**src/rtl/manch_pkg.sv**
```systemverilog
// manch_pkg: shared Manchester encoder/receiver types and half-bit timing helpers
package manch_pkg;
  typedef enum logic [2:0] {IDLE, PREAMBLE, SYNC, DATA, GAP} state_e;
  function automatic int halfbit_clks(input int clk_freq, input int baudrate);
    return clk_freq / baudrate;
  endfunction
  function automatic int halfbit_cnt_w(input int halfbit);
    return $clog2(halfbit) + 1;
  endfunction
endpackage

```
**src/rtl/encoder_manch_if.sv**
```systemverilog
// encoder_manch_if: byte handshake in, Manchester line and status out
interface encoder_manch_if;
  logic [7:0] tx_data;
  logic       tx_valid;
  logic       tx_ready;
  logic       data_manch;
  logic       busy;
  modport master (output tx_data, tx_valid, input tx_ready, data_manch, busy);
  modport slave (input tx_data, tx_valid, output tx_ready, data_manch, busy);
endinterface

```
**src/rtl/manch_halfbit_timer.sv**
```systemverilog
// manch_halfbit_timer: one-cycle tick every HALFBIT clocks while enabled, restartable
module manch_halfbit_timer
  import manch_pkg::*;
#(
  parameter int HALFBIT = 81
) (
  input  logic clk,
  input  logic rst,
  input  logic en_i,
  input  logic restart_i,
  output logic tick_o
);
  localparam int CW = halfbit_cnt_w(HALFBIT);
  logic [CW-1:0] cnt_q, cnt_d;
  assign tick_o = en_i && (cnt_q == CW'(HALFBIT - 1));
  always_comb cnt_d = (restart_i || !en_i || tick_o) ? '0 : cnt_q + CW'(1);
  always_ff @(posedge clk or posedge rst)
    if (rst) cnt_q <= '0;
    else     cnt_q <= cnt_d;
endmodule

```
**src/rtl/encoder_manch.sv**
```systemverilog
// encoder_manch: byte-to-Manchester framer (preamble, sync, LSB-first data, idle gap)
module encoder_manch
  import manch_pkg::*;
#(
  parameter int CLK_FREQ      = 18_750_000,
  parameter int BAUDRATE      = 115200 * 2,
  parameter int PREAMBLE_BITS = 4,
  parameter int GAP_HALFBITS  = 4
) (
  input  logic clk,
  input  logic rst,
  encoder_manch_if.slave bus
);
  localparam int HALFBIT = halfbit_clks(CLK_FREQ, BAUDRATE);
  localparam int MAXC_PD = PREAMBLE_BITS > 8 ? PREAMBLE_BITS : 8;
  localparam int MAXC    = MAXC_PD > GAP_HALFBITS ? MAXC_PD : GAP_HALFBITS;
  localparam int BW      = $clog2(MAXC) + 1;

  if (HALFBIT < 2 || PREAMBLE_BITS < 1) begin : g_param_err
    $error("encoder_manch: HALFBIT must be >= 2 and PREAMBLE_BITS >= 1");
  end

  state_e        state_q, state_d;
  logic [BW-1:0] bit_q, bit_d;
  logic [7:0]    sh_q, sh_d;
  logic          half_q, half_d, line_q, line_d, busy_q, busy_d, rdy_q, rdy_d;
  logic          tick, accept, last, cur;

  assign accept = bus.tx_valid && rdy_q;

  manch_halfbit_timer #(.HALFBIT(HALFBIT)) u_timer (
    .clk       (clk),
    .rst       (rst),
    .en_i      (state_q != IDLE),
    .restart_i (accept),
    .tick_o    (tick)
  );

  assign cur  = state_q == PREAMBLE ? 1'b1 : state_q == DATA ? sh_q[0] : 1'b0;
  assign last = state_q == SYNC || bit_q == (state_q == PREAMBLE ? BW'(PREAMBLE_BITS - 1) :
                                             state_q == DATA     ? BW'(7) : BW'(GAP_HALFBITS - 1));

  // Line values are chosen one cycle ahead so data_manch stays a plain register.
  always_comb begin
    state_d = state_q;
    bit_d   = bit_q;
    sh_d    = sh_q;
    half_d  = half_q;
    line_d  = line_q;
    busy_d  = busy_q;
    if (accept) begin
      state_d = PREAMBLE;
      bit_d   = '0;
      sh_d    = bus.tx_data;
      half_d  = 1'b0;
      line_d  = 1'b0;
      busy_d  = 1'b1;
    end else if (state_q == GAP) begin
      if (tick) begin
        state_d = last ? IDLE : GAP;
        bit_d   = last ? '0 : bit_q + BW'(1);
        busy_d  = !last;
      end
    end else if (tick && !half_q) begin
      half_d = 1'b1;
      line_d = cur;
    end else if (tick) begin
      half_d = 1'b0;
      bit_d  = last ? '0 : bit_q + BW'(1);
      if (state_q == PREAMBLE) begin
        state_d = last ? SYNC : PREAMBLE;
        line_d  = last;
      end else if (state_q == SYNC) begin
        state_d = DATA;
        line_d  = ~sh_q[0];
      end else begin
        sh_d    = sh_q >> 1;
        state_d = !last ? DATA : GAP_HALFBITS == 0 ? IDLE : GAP;
        line_d  = last ? 1'b0 : ~sh_q[1];
        busy_d  = !last || GAP_HALFBITS != 0;
      end
    end
    rdy_d = state_d == IDLE;
  end

  always_ff @(posedge clk or posedge rst)
    if (rst) begin
      state_q <= IDLE;
      bit_q   <= '0;
      sh_q    <= '0;
      half_q  <= 1'b0;
      line_q  <= 1'b0;
      busy_q  <= 1'b0;
      rdy_q   <= 1'b0;
    end else begin
      state_q <= state_d;
      bit_q   <= bit_d;
      sh_q    <= sh_d;
      half_q  <= half_d;
      line_q  <= line_d;
      busy_q  <= busy_d;
      rdy_q   <= rdy_d;
    end

  assign bus.tx_ready   = rdy_q;
  assign bus.data_manch = line_q;
  assign bus.busy       = busy_q;
endmodule

```
**src/flat_wrapper.sv**
```systemverilog
// flat-port wrapper written by rule: the top's interface ports become plain ports
module encoder_manch_flat import manch_pkg::*;
#(
  parameter int CLK_FREQ      = 18_750_000,
  parameter int BAUDRATE      = 115200 * 2,
  parameter int PREAMBLE_BITS = 4,
  parameter int GAP_HALFBITS  = 4
)
  (clk, rst, bus_tx_data, bus_tx_valid, bus_tx_ready, bus_data_manch, bus_busy);
  encoder_manch_if bus_i ();
  input  logic clk;
  input  logic rst;
  input wire logic [$bits(bus_i.tx_data)-1:0] bus_tx_data;
  input wire logic [$bits(bus_i.tx_valid)-1:0] bus_tx_valid;
  output wire logic [$bits(bus_i.tx_ready)-1:0] bus_tx_ready;
  output wire logic [$bits(bus_i.data_manch)-1:0] bus_data_manch;
  output wire logic [$bits(bus_i.busy)-1:0] bus_busy;
  assign bus_i.tx_data = bus_tx_data;
  assign bus_i.tx_valid = bus_tx_valid;
  assign bus_tx_ready = bus_i.tx_ready;
  assign bus_data_manch = bus_i.data_manch;
  assign bus_busy = bus_i.busy;
  encoder_manch #(.CLK_FREQ(CLK_FREQ), .BAUDRATE(BAUDRATE), .PREAMBLE_BITS(PREAMBLE_BITS), .GAP_HALFBITS(GAP_HALFBITS)) u_core (.clk(clk), .rst(rst), .bus(bus_i));
endmodule
```
**config.mk**
```make
export PLATFORM = asap7
export DESIGN_NAME = encoder_manch_flat
export DESIGN_NICKNAME = d
export VERILOG_FILES = /design/src/rtl/manch_pkg.sv /design/src/rtl/encoder_manch_if.sv /design/src/rtl/manch_halfbit_timer.sv /design/src/rtl/encoder_manch.sv /design/src/flat_wrapper.sv
export SDC_FILE = /design/constraint.sdc
export NUM_CORES = 1
export LEC_CHECK = 0
export BUFFER_PORTS_ARGS = -buffer_cell BUFx2_ASAP7_75t_R
export CORE_ASPECT_RATIO = 0.5
export CORE_UTILIZATION = 40
export CORNER = WC
export CTS_CLUSTER_SIZE = 12
export DETAILED_ROUTE_END_ITERATION = 8
export HOLD_SLACK_MARGIN = 2.0
export PLACE_DENSITY_LB_ADDON = 0.08
export SYNTH_ARGS = -nofsm -noshare
export SYNTH_HDL_FRONTEND = slang
export SYNTH_SLANG_ARGS = --single-unit
```
**constraint.sdc**
```tcl
# times in ps, capacitances in fF
create_clock -name clk -period 930 [get_ports clk]
set_input_delay 93 -clock clk [delete_from_list [all_inputs] [get_ports clk]]
set_output_delay 93 -clock clk [all_outputs]
set_load 3 [all_outputs]
```
### Word-level counts from Yosys, hierarchy flattened

Cells that the tools add are included.

* register bits: 27
* input bits: 11
* output and inout port bits: 3
* word-level logic and storage cells: 85

* add/sub/neg operators: 2
* equal/unequal tests: 13
* multiplexer cells: 44
* bitwise logic cells: 2
* reduce and logical (&&, ||, !) cells: 16

Operators with widths (number)
* two-way mux 8 bit: 7
* two-way mux 3 bit: 10
* two-way mux 4 bit: 6
* two-way mux 1 bit: 20
* inequality test 3 x 2 -> 1 bit, second input constant: 3
* adder 8 x 1 -> 8 bit, second input constant: 1
* == test 8 x 7 -> 1 bit, second input constant: 1
* inequality test 2 bit, second input constant: 4
* == test 3 x 2 -> 1 bit, second input constant: 2
* nonzero test 3 bit: 2
* AND reduction 5 bit: 1
* adder 4 x 1 -> 4 bit, second input constant: 1
* == test 4 bit: 1
* AND reduction 4 bit: 1
* == test 3 x 1 -> 1 bit, second input constant: 1
* == test 3 bit, second input constant: 1
* logical AND 1 bit: 3
* zero test 1 bit: 3
* zero test 3 bit: 1
* logical OR 1 bit: 3
* two-way mux 2 bit: 1
* inverter 1 bit: 2
* AND reduction 2 bit: 1
* nonzero test 2 bit: 1

### Longest topological paths before layout

Gate-level depths: netlist (run 1).

* word-level depth: 13
* mapped depth: 8
* mapped depth without buffers: 6

### By module

A second synthesis (run 1) with hierarchy kept.

* cells, all modules: 184
* area, all modules: 26.317 um2

Modules (own cells, without submodules)
* encoder_manch: times used 1, cells an instance 139, area an instance 18.910 um2, seq. area each 7.203 um2
* manch_halfbit_timer: times used 1, cells an instance 45, area an instance 7.407 um2, seq. area each 3.033 um2

### Worst setup path after synthesis (run 1)

No wires, ideal clock.

* path kind: reg-to-reg
* from: register u_core.bit_q[0]
* to: register u_core.rdy_q, in the netlist u_core.bus.tx_ready
* library setup time: 38.8 ps
* arrival time: 429.8 ps
* required time: 891.2 ps
* path slack: 461.4 ps
* stages on the path, launching flop included: 8
* buffers on the path: 1
* clock period less this slack: 468.6 ps
* cells stage by stage: DFFASRHQNx1 OR3x1 OR5x1 OA21x2 OR3x1 AO32x1 BUFx6f AOI211x1

* cells in the longest elaborated chain, start to end: 10
* elaborated cells between the ends (all ways): 13
* those cells by class: 1 x eq/ne; 10 x mux; 2 x reduce/logical

RTL lines
* start, declared: RTL line encoder_manch.sv:24 `logic [BW-1:0] bit_q, bit_d;`
* start signal, assigned: RTL line encoder_manch.sv:97 `bit_q <= bit_d;`
* == test 4 bit (*): RTL line encoder_manch.sv:40 `assign last = state_q == SYNC || bit_q == (state_q == PREAMBLE ? BW'(PREAMBLE_BITS - 1) :`
* logical OR 1 bit (*): RTL line encoder_manch.sv:40
* two-way mux 3 bit: RTL line encoder_manch.sv:78 `state_d = !last ? DATA : GAP_HALFBITS == 0 ? IDLE : GAP;`
* two-way mux 3 bit: RTL line encoder_manch.sv:73 `end else if (state_q == SYNC) begin`
* two-way mux 3 bit (*): RTL line encoder_manch.sv:70 `if (state_q == PREAMBLE) begin`
* two-way mux 3 bit (*): RTL line encoder_manch.sv:67 `end else if (tick) begin`
* two-way mux 3 bit (*): RTL line encoder_manch.sv:64 `end else if (tick && !half_q) begin`
* two-way mux 3 bit (*): RTL line encoder_manch.sv:58 `end else if (state_q == GAP) begin`
* two-way mux 3 bit (*): RTL line encoder_manch.sv:51 `if (accept) begin`
* net u_core.state_d[0]: RTL line encoder_manch.sv:23 `state_e state_q, state_d;`
* zero test 3 bit (*): RTL line encoder_manch.sv:83 `rdy_d = state_d == IDLE;`
* net u_core.rdy_d: RTL line encoder_manch.sv:26 `logic half_q, half_d, line_q, line_d, busy_q, busy_d, rdy_q, rdy_d;`
* end signal, assigned: RTL line encoder_manch.sv:102 `rdy_q <= rdy_d;`
* end, declared: RTL line encoder_manch.sv:26

The timed path passes the listed nets; every way through them passes the cells marked *.
A chain may end at the register's enable or synchronous reset.

### Worst setup path in the final report (run 1)

* from: register u_core.bit_q[0]
* to: register u_core.rdy_q, in the netlist u_core.bus.tx_ready

* cells in the longest elaborated chain, start to end: 10
* elaborated cells between the ends (all ways): 13
* those cells by class: 1 x eq/ne; 10 x mux; 2 x reduce/logical

RTL lines (RTL line)
* == test 4 bit (*): encoder_manch.sv:40
* logical OR 1 bit (*): encoder_manch.sv:40
* two-way mux 3 bit: encoder_manch.sv:78
* two-way mux 3 bit: encoder_manch.sv:73
* two-way mux 3 bit: encoder_manch.sv:70
* two-way mux 3 bit: encoder_manch.sv:67
* two-way mux 3 bit: encoder_manch.sv:64
* two-way mux 3 bit (*): encoder_manch.sv:58
* two-way mux 3 bit (*): encoder_manch.sv:51
* zero test 3 bit (*): encoder_manch.sv:83
* net u_core.rdy_d: encoder_manch.sv:26

Marked as above.

==> results of run 1 <==
## cell families (layout without fill, tap and decap cells)
logic type | after synthesis | after routing | share of synthesized area
buffers and inverters | 30 | 38 | 0.09905
other | 1 | 27 | 0.001779
AND/OR/NAND/NOR | 65 | 65 | 0.2556
AO/OA/AOI/OAI | 42 | 42 | 0.1940
flip-flops | 27 | 27 | 0.4164
XOR/XNOR | 5 | 5 | 0.03321
## worst min path at each step
stage / from / end / slack, ps / cells after the start
3_5_place_dp: u_core.sh_q[2]$_DFFE_PP0P_ / u_core.sh_q[2]$_DFFE_PP0P_ / 83 / 1
3_3_place_gp: u_core.sh_q[4]$_DFFE_PP0P_ / u_core.sh_q[4]$_DFFE_PP0P_ / 82 / 1
5_1_grt: bus_tx_data[7] / u_core.sh_q[7]$_DFFE_PP0P_ / 43 / 2
6_report: bus_tx_data[7] / u_core.sh_q[7]$_DFFE_PP0P_ / 47 / 2
2_1_floorplan: u_core.sh_q[2]$_DFFE_PP0P_ / u_core.sh_q[2]$_DFFE_PP0P_ / 79 / 1
4_1_cts: bus_tx_data[7] / u_core.sh_q[7]$_DFFE_PP0P_ / 45 / 2
## critical path, cell delays in order, from the launching register on
cell         delay, ps
DFFASRHQNx1        128
OR3x1               69
OR5x1               80
OA21x2              45
OR3x1               48
AO32x1              52
AOI211x1            23
## flip-flops by register name (all words and copies together), names as in the netlist
name / flops
u_core.bit_q: 4
u_core.bus.busy: 1
u_core.bus.data_manch: 1
u_core.bus.tx_ready: 1
u_core.half_q: 1
u_core.sh_q: 8
u_core.state_q: 3
u_core.u_timer.cnt_q: 8
## per-layer routing
| layer | vias up | routed length (um) | track usage |
|---|---|---|---|
| M6 | 0 | 0 | 0 |
| M4 | 12 | 23 | 0.02104 |
| M1 | 621 | - | - |
| M3 | 61 | 186 | 0.09804 |
| M5 | 0 | 8 | 0.008951 |
| M7 | - | 0 | 0 |
| M2 | 905 | 188 | 0.1356 |
## cell type report
cell class / count / area, um^2
Fill cell: 315 / 32.38
Multi-Input combinational cell: 112 / 11.87
Sequential cell: 27 / 10.24
Tie cell: 27 / 1.181
Tap cell: 40 / 1.166
Inverter: 20 / 1.123
Timing Repair Buffer: 14 / 1.021
Clock buffer: 4 / 0.5103
## stage by stage
step | power, mW | cells | worst slack, ps | hold slack (ps) | area (um^2)
6_report | 0.03666 | 244 | 459.3 | 47.15 | 27.10
5_1_grt | 0.03822 | 244 | 443.4 | 43.37 | 27.10
4_1_cts | 0.03715 | 244 | 459.0 | 45.45 | 27.10
3_5_place_dp | 0.02108 | 240 | 460.4 | 83.06 | 26.59
3_3_place_gp | 0.02108 | 240 | 460.8 | 81.75 | 26.59
2_1_floorplan | 0.02026 | 196 | 461.4 | 79.15 | 25.72
## cell usage in the layout, fill, tap and decap left out, types with 4 or more instances in the layout
cell,instances
INVx1,16
AO32x1,4
NOR2x1,7
AOI21x1,9
AND2x2,10
NAND2x1,17
TIEHIx1,27
AO21x1,7
DFFASRHQNx1,27
AND3x1,7
BUFx2,14
OR3x1,8
OA211x2,11
## power by group through the flow
stage               clock network [mW]  registers, mW  logic, mW
floorplan                            0         0.0190    0.00128
detailed placement                   0         0.0190    0.00211
finish                          0.0162         0.0184    0.00211
global route                    0.0176         0.0183    0.00228
CTS                             0.0167         0.0183    0.00211
global placement                     0         0.0190    0.00211
==> results.ini, run 1 <==
[run_status]
status = complete, no violations

[sta]
fmax_mhz = 2125
period_minus_slack_ps = 470.7
setup_viol = 0
fin_crit_sh = 0.5061
worstMarginPinSlew_ps = 183.8
tns_ps = 0
rsz0062_at_grt = no
finalMaxSlewViolations = 0
clock_skew_ps = 4.605
hold_violations = 0
max_slew_margin = 0.4256

[place]
gp_congestion = 0.5362
port_buffers = 13
dpl.hpwl_um = 299.7

[power]
leakagePower_nw = 318.3
internal_power_mw = 0.02688
netSwitchingFraction = 0.2580
vdd_ir_drop_max_mv = 0.6447
power_density_nw_per_um2 = 1353
pwr-share-comb = 0.058
p_switching_mw = 0.009456
p_clk_frac = 0.442
seq_power_share = 0.501

[detailed_routing]
drc = 0
vias = 1599
wire_per_inst_um = 1.668
drtAntennaViolNets = 0
drtPass1Iterations = 3
wirelength_um = 407
drt_iter0_markers = 98
vias_per_cell = 6.553

[hold_path]
min-delay-path-class = in2reg

[cts]
cts_buffer_depth = 2
clk_pin_slew_ps = 43
clock_latency_ps = 79
postCtsSetupRepairBufs = 0
cts_hold_buf = 0
htreeDepth = 1
cts_num_sinks = 27
cts_inserted_buffers = 3
cts_root_buf = BUFx4
tritoncts = done
post_cts_resized = 0

[setup_path]
critPathKind = reg2reg
r2r_cells = 6
startpoint = u_core.bit_q[0]$_DFFE_PP0P_
required_ps = 983
cp-start-kind = flop
end_kind = flop
reg2reg_slack_ps = 459
arrival_ps = 524
cp_max_fo = 7
rr_endpoint = u_core.bus.tx_ready$_DFF_PP0_
endpoint = u_core.bus.tx_ready$_DFF_PP0_
r2r-start = u_core.bit_q[0]$_DFFE_PP0P_

[die]
start_util = 0.4132
die_h_um = 7.543
core_um2 = 59.49
rows = 20
ios = 14
fp.dieW_um = 13.09
die_area_um2 = 98.71

[final_layout]
fin_util = 0.4556
drive_gt1_frac = 0.2990
syn2layout_area_growth_pct = 10.26
diodes = 0
nets = 216

[logic_synthesis]
synthTopCellsByArea = DFFASRHQNx1 42%, NAND2x1 6.0%, OA211x2 5.2%, AOI21x1 4.3%, AND2x2 3.6%
synth_cells = 170
ys_ff_latch = 27
synth.distinct_cells = 38
yosysMostFrequentCell = DFFASRHQNx1
synth-main-ff-cell = DFFASRHQNx1
synth_common_cells = 27 x DFFASRHQNx1, 17 x NAND2x1, 16 x INVx1, 11 x OA211x2, 10 x AND2x2
async_reset_ff_frac = 1.000
netlist.area_leader.share = 0.4164
synth_area_um2 = 24.58
yosys.area.top_type = DFFASRHQNx1
synth_area_per_cell_um2 = 0.1446
synth-seq-area-share = 0.4164
ys_warn_count = 1

[global_routing]
overflow = 0
grt_pass1_wl_um = 687
grt_max_degree = 28
grt_pass1_vias = 1471
grt_usage = 0.05358

[job]
maxCapViolCount = 0

No activity file was read; power rests on OpenSTA's default activity.
==> run 2: changes to the inputs <==
==> constraint.sdc (replaced) <==
# times in ps, capacitances in fF
create_clock -name clk -period 380 [get_ports clk]
set_input_delay 38 -clock clk [delete_from_list [all_inputs] [get_ports clk]]
set_output_delay 38 -clock clk [all_outputs]
set_load 3 [all_outputs]
==> results.ini, run 2 (synthesized netlist as in run 1, its figures left out) <==
[run_status]
status = finished, violations left  ; was complete, no violations
violations = setup timing

[die]
ios = 14  ; unchanged
die_area_um2 = 98.71  ; unchanged
die_h_um = 7.543  ; unchanged
rows = 20  ; unchanged
fp.dieW_um = 13.09  ; unchanged
core_um2 = 59.49  ; unchanged
start_util = 0.4132  ; unchanged

[sta]
setup_viol = 18  ; was 0
finalMaxSlewViolations = 0  ; unchanged
hold_violations = 0  ; unchanged
setup_slack_ps = -30.45  ; was 459.3 ps
period_minus_slack_ps = 410.5  ; was 470.7 ps
worstMarginPinSlew_ps = 192.1  ; was 183.8 ps
max_slew_margin = 0.3997  ; was 0.4256
fmax_mhz = 2436  ; was 2125 MHz
clock_skew_ps = 5.451  ; was 4.605 ps
fin_crit_sh = 1.080  ; was 0.5061
tns_ps = -295.8  ; was 0 ps
rsz0062_at_grt = yes  ; was no

[power]
pwr-share-comb = 0.063  ; was 0.058
p_switching_mw = 0.02518  ; was 0.009456 mW
vdd_ir_drop_max_mv = 1.702  ; was 0.6447 mV
seq_power_share = 0.533  ; was 0.501
p_clk_frac = 0.405  ; was 0.442
netSwitchingFraction = 0.2994  ; was 0.2580
internal_power_mw = 0.05847  ; was 0.02688 mW
leakagePower_nw = 439.2  ; was 318.3 nW
power_density_nw_per_um2 = 2676  ; was 1353 nW/um^2

[detailed_routing]
vias_per_cell = 6.096  ; was 6.553
drc = 0  ; unchanged
wire_per_inst_um = 1.529  ; was 1.668 um
vias = 1774  ; was 1,599
wirelength_um = 445  ; was 407 um
drtAntennaViolNets = 0  ; unchanged
drt_iter0_markers = 65  ; was 98
drtPass1Iterations = 4  ; was 3

[cts]
htreeDepth = 1  ; unchanged
cts_num_sinks = 27  ; unchanged
tritoncts = done  ; unchanged
cts_buffer_depth = 2  ; unchanged
cts_inserted_buffers = 3  ; unchanged
cts_root_buf = BUFx4  ; unchanged
clk_pin_slew_ps = 47  ; was 43 ps
clock_latency_ps = 81  ; was 79 ps

[hold_path]
min_path_cells = 4  ; was 2
min-delay-path-class = in2reg  ; unchanged

[place]
numPlacedInstances = 279  ; was 240
postPlaceCellArea_um2 = 30.08  ; was 26.59 um^2
port_buffers = 13  ; unchanged
gp_congestion = 0.5262  ; was 0.5362
dpl.hpwl_um = 335.1  ; was 299.7 um

[setup_path]
critPathKind = reg2reg  ; unchanged
required_ps = 436  ; was 983 ps
end_kind = flop  ; unchanged
cp-start-kind = flop  ; unchanged
r2r_cells = 6  ; unchanged
cp_max_fo = 5  ; was 7
arrival_ps = 467  ; was 524 ps

[global_routing]
m3_usage = 0.1157  ; was 0.09804
use_m2 = 0.1427  ; was 0.1356
overflow = 0  ; unchanged
grt_max_degree = 28  ; unchanged
grt_pass1_wl_um = 760  ; was 687 um
use_m4 = 0.02063  ; was 0.02104
grt_usage = 0.05941  ; was 0.05358
grt.busiest_layer = M2  ; unchanged
grt_pass1_vias = 1718  ; was 1,471

[final_layout]
drive_gt1_frac = 0.4502  ; was 0.2990
fin_cells = 291  ; was 244
final_cell_mix = 45 x BUFx2, 27 x DFFASRHQNx1, 27 x TIEHIx1  ; was 27 x DFFASRHQNx1, 27 x TIEHIx1, 17 x NAND2x1
syn2layout_area_growth_pct = 27.82  ; was 10.26%
final_common_cell = BUFx2
nets = 263  ; was 216
diodes = 0  ; unchanged
top_regs = u_core.sh_q x8, u_core.u_timer.cnt_q x8, u_core.bit_q x4  ; unchanged
fin_area_um2 = 31.42  ; was 27.10 um^2

[job]
maxCapViolCount = 0  ; unchanged

==> run 2: stage by stage <==
| stage | util | hold WS [ps] | power [mW] | setup slack, ps |
|---|---|---|---|---|
| 2_1_floorplan | - | 70.90 | 0.04911 | -74.65 |
| 3_3_place_gp | 0.5056 | 81.62 | 0.05123 | -30.03 |
| 3_5_place_dp | 0.5056 | 82.37 | 0.05128 | -32.30 |
| 4_1_cts | 0.5255 | 9.483 | 0.08480 | -29.41 |
| 5_1_grt | 0.5282 | 9.977 | 0.08665 | -41.22 |
| 6_report | 0.5282 | 10.84 | 0.08409 | -30.45 |
==> run 2: cell type report <==
class	count	area, um^2
fill	332	28.07
multi-input combinational	112	12.35
sequential	27	10.24
timing repair buffer	61	4.972
tie	27	1.181
tap	40	1.166
inverter	20	1.123
clock buffer	3	0.3062
clock inverter	1	0.08748
==> run 2: final timing paths <==
check | slack, ps | endpoint | startpoint
setup / recovery | -30 | u_core.bus.tx_ready$_DFF_PP0_ | u_core.bit_q[2]$_DFFE_PP0P_
hold / removal | 11 | u_core.sh_q[2]$_DFFE_PP0P_ | bus_tx_data[2]
setup reg to reg | -30 | u_core.bus.tx_ready$_DFF_PP0_ | u_core.bit_q[2]$_DFFE_PP0P_
hold reg to reg | 83 | u_core.sh_q[5]$_DFFE_PP0P_ | u_core.sh_q[5]$_DFFE_PP0P_
max in group asynchronous | 313 | u_core.bit_q[3]$_DFFE_PP0P_ | rst
min in group asynchronous | 18 | u_core.u_timer.cnt_q[0]$_DFF_PP0_ | rst
==> run 2: timing repair <==
item                                   in CTS  in global routing
hold buffers                                2                  0
setup endpoints to repair                  20                 20
resized for setup                           4                  5
pin swaps                                  10                 10
setup buffers                               6                  0
endpoints found under the hold margin       1                  0
==> run 2: metal layers <==
metal  routed length (um)  share of wire
M2                    197           0.44
M7                      0              0
M5                     10          0.022
M3                    211           0.47
M4                     25          0.056
M6                      0              0
==> run 2: worst max-delay path, cell delays in order (launching register included) <==
cell         delay [ps]
DFFASRHQNx1         104
OR3x1                56
OR5x1                66
OA21x2               40
OR3x1                46
AO32x1               51
AOI211x1             23
==> run 2: power by group through the flow <==
stage / logic (mW) / clock network, mW / registers [mW]
after CTS: 0.00522 / 0.0348 / 0.0448
after global placement: 0.00489 / 0 / 0.0463
final: 0.00526 / 0.0340 / 0.0448
after floorplan: 0.00275 / 0 / 0.0464
after global routing: 0.00564 / 0.0362 / 0.0448
after detailed placement: 0.00494 / 0 / 0.0463
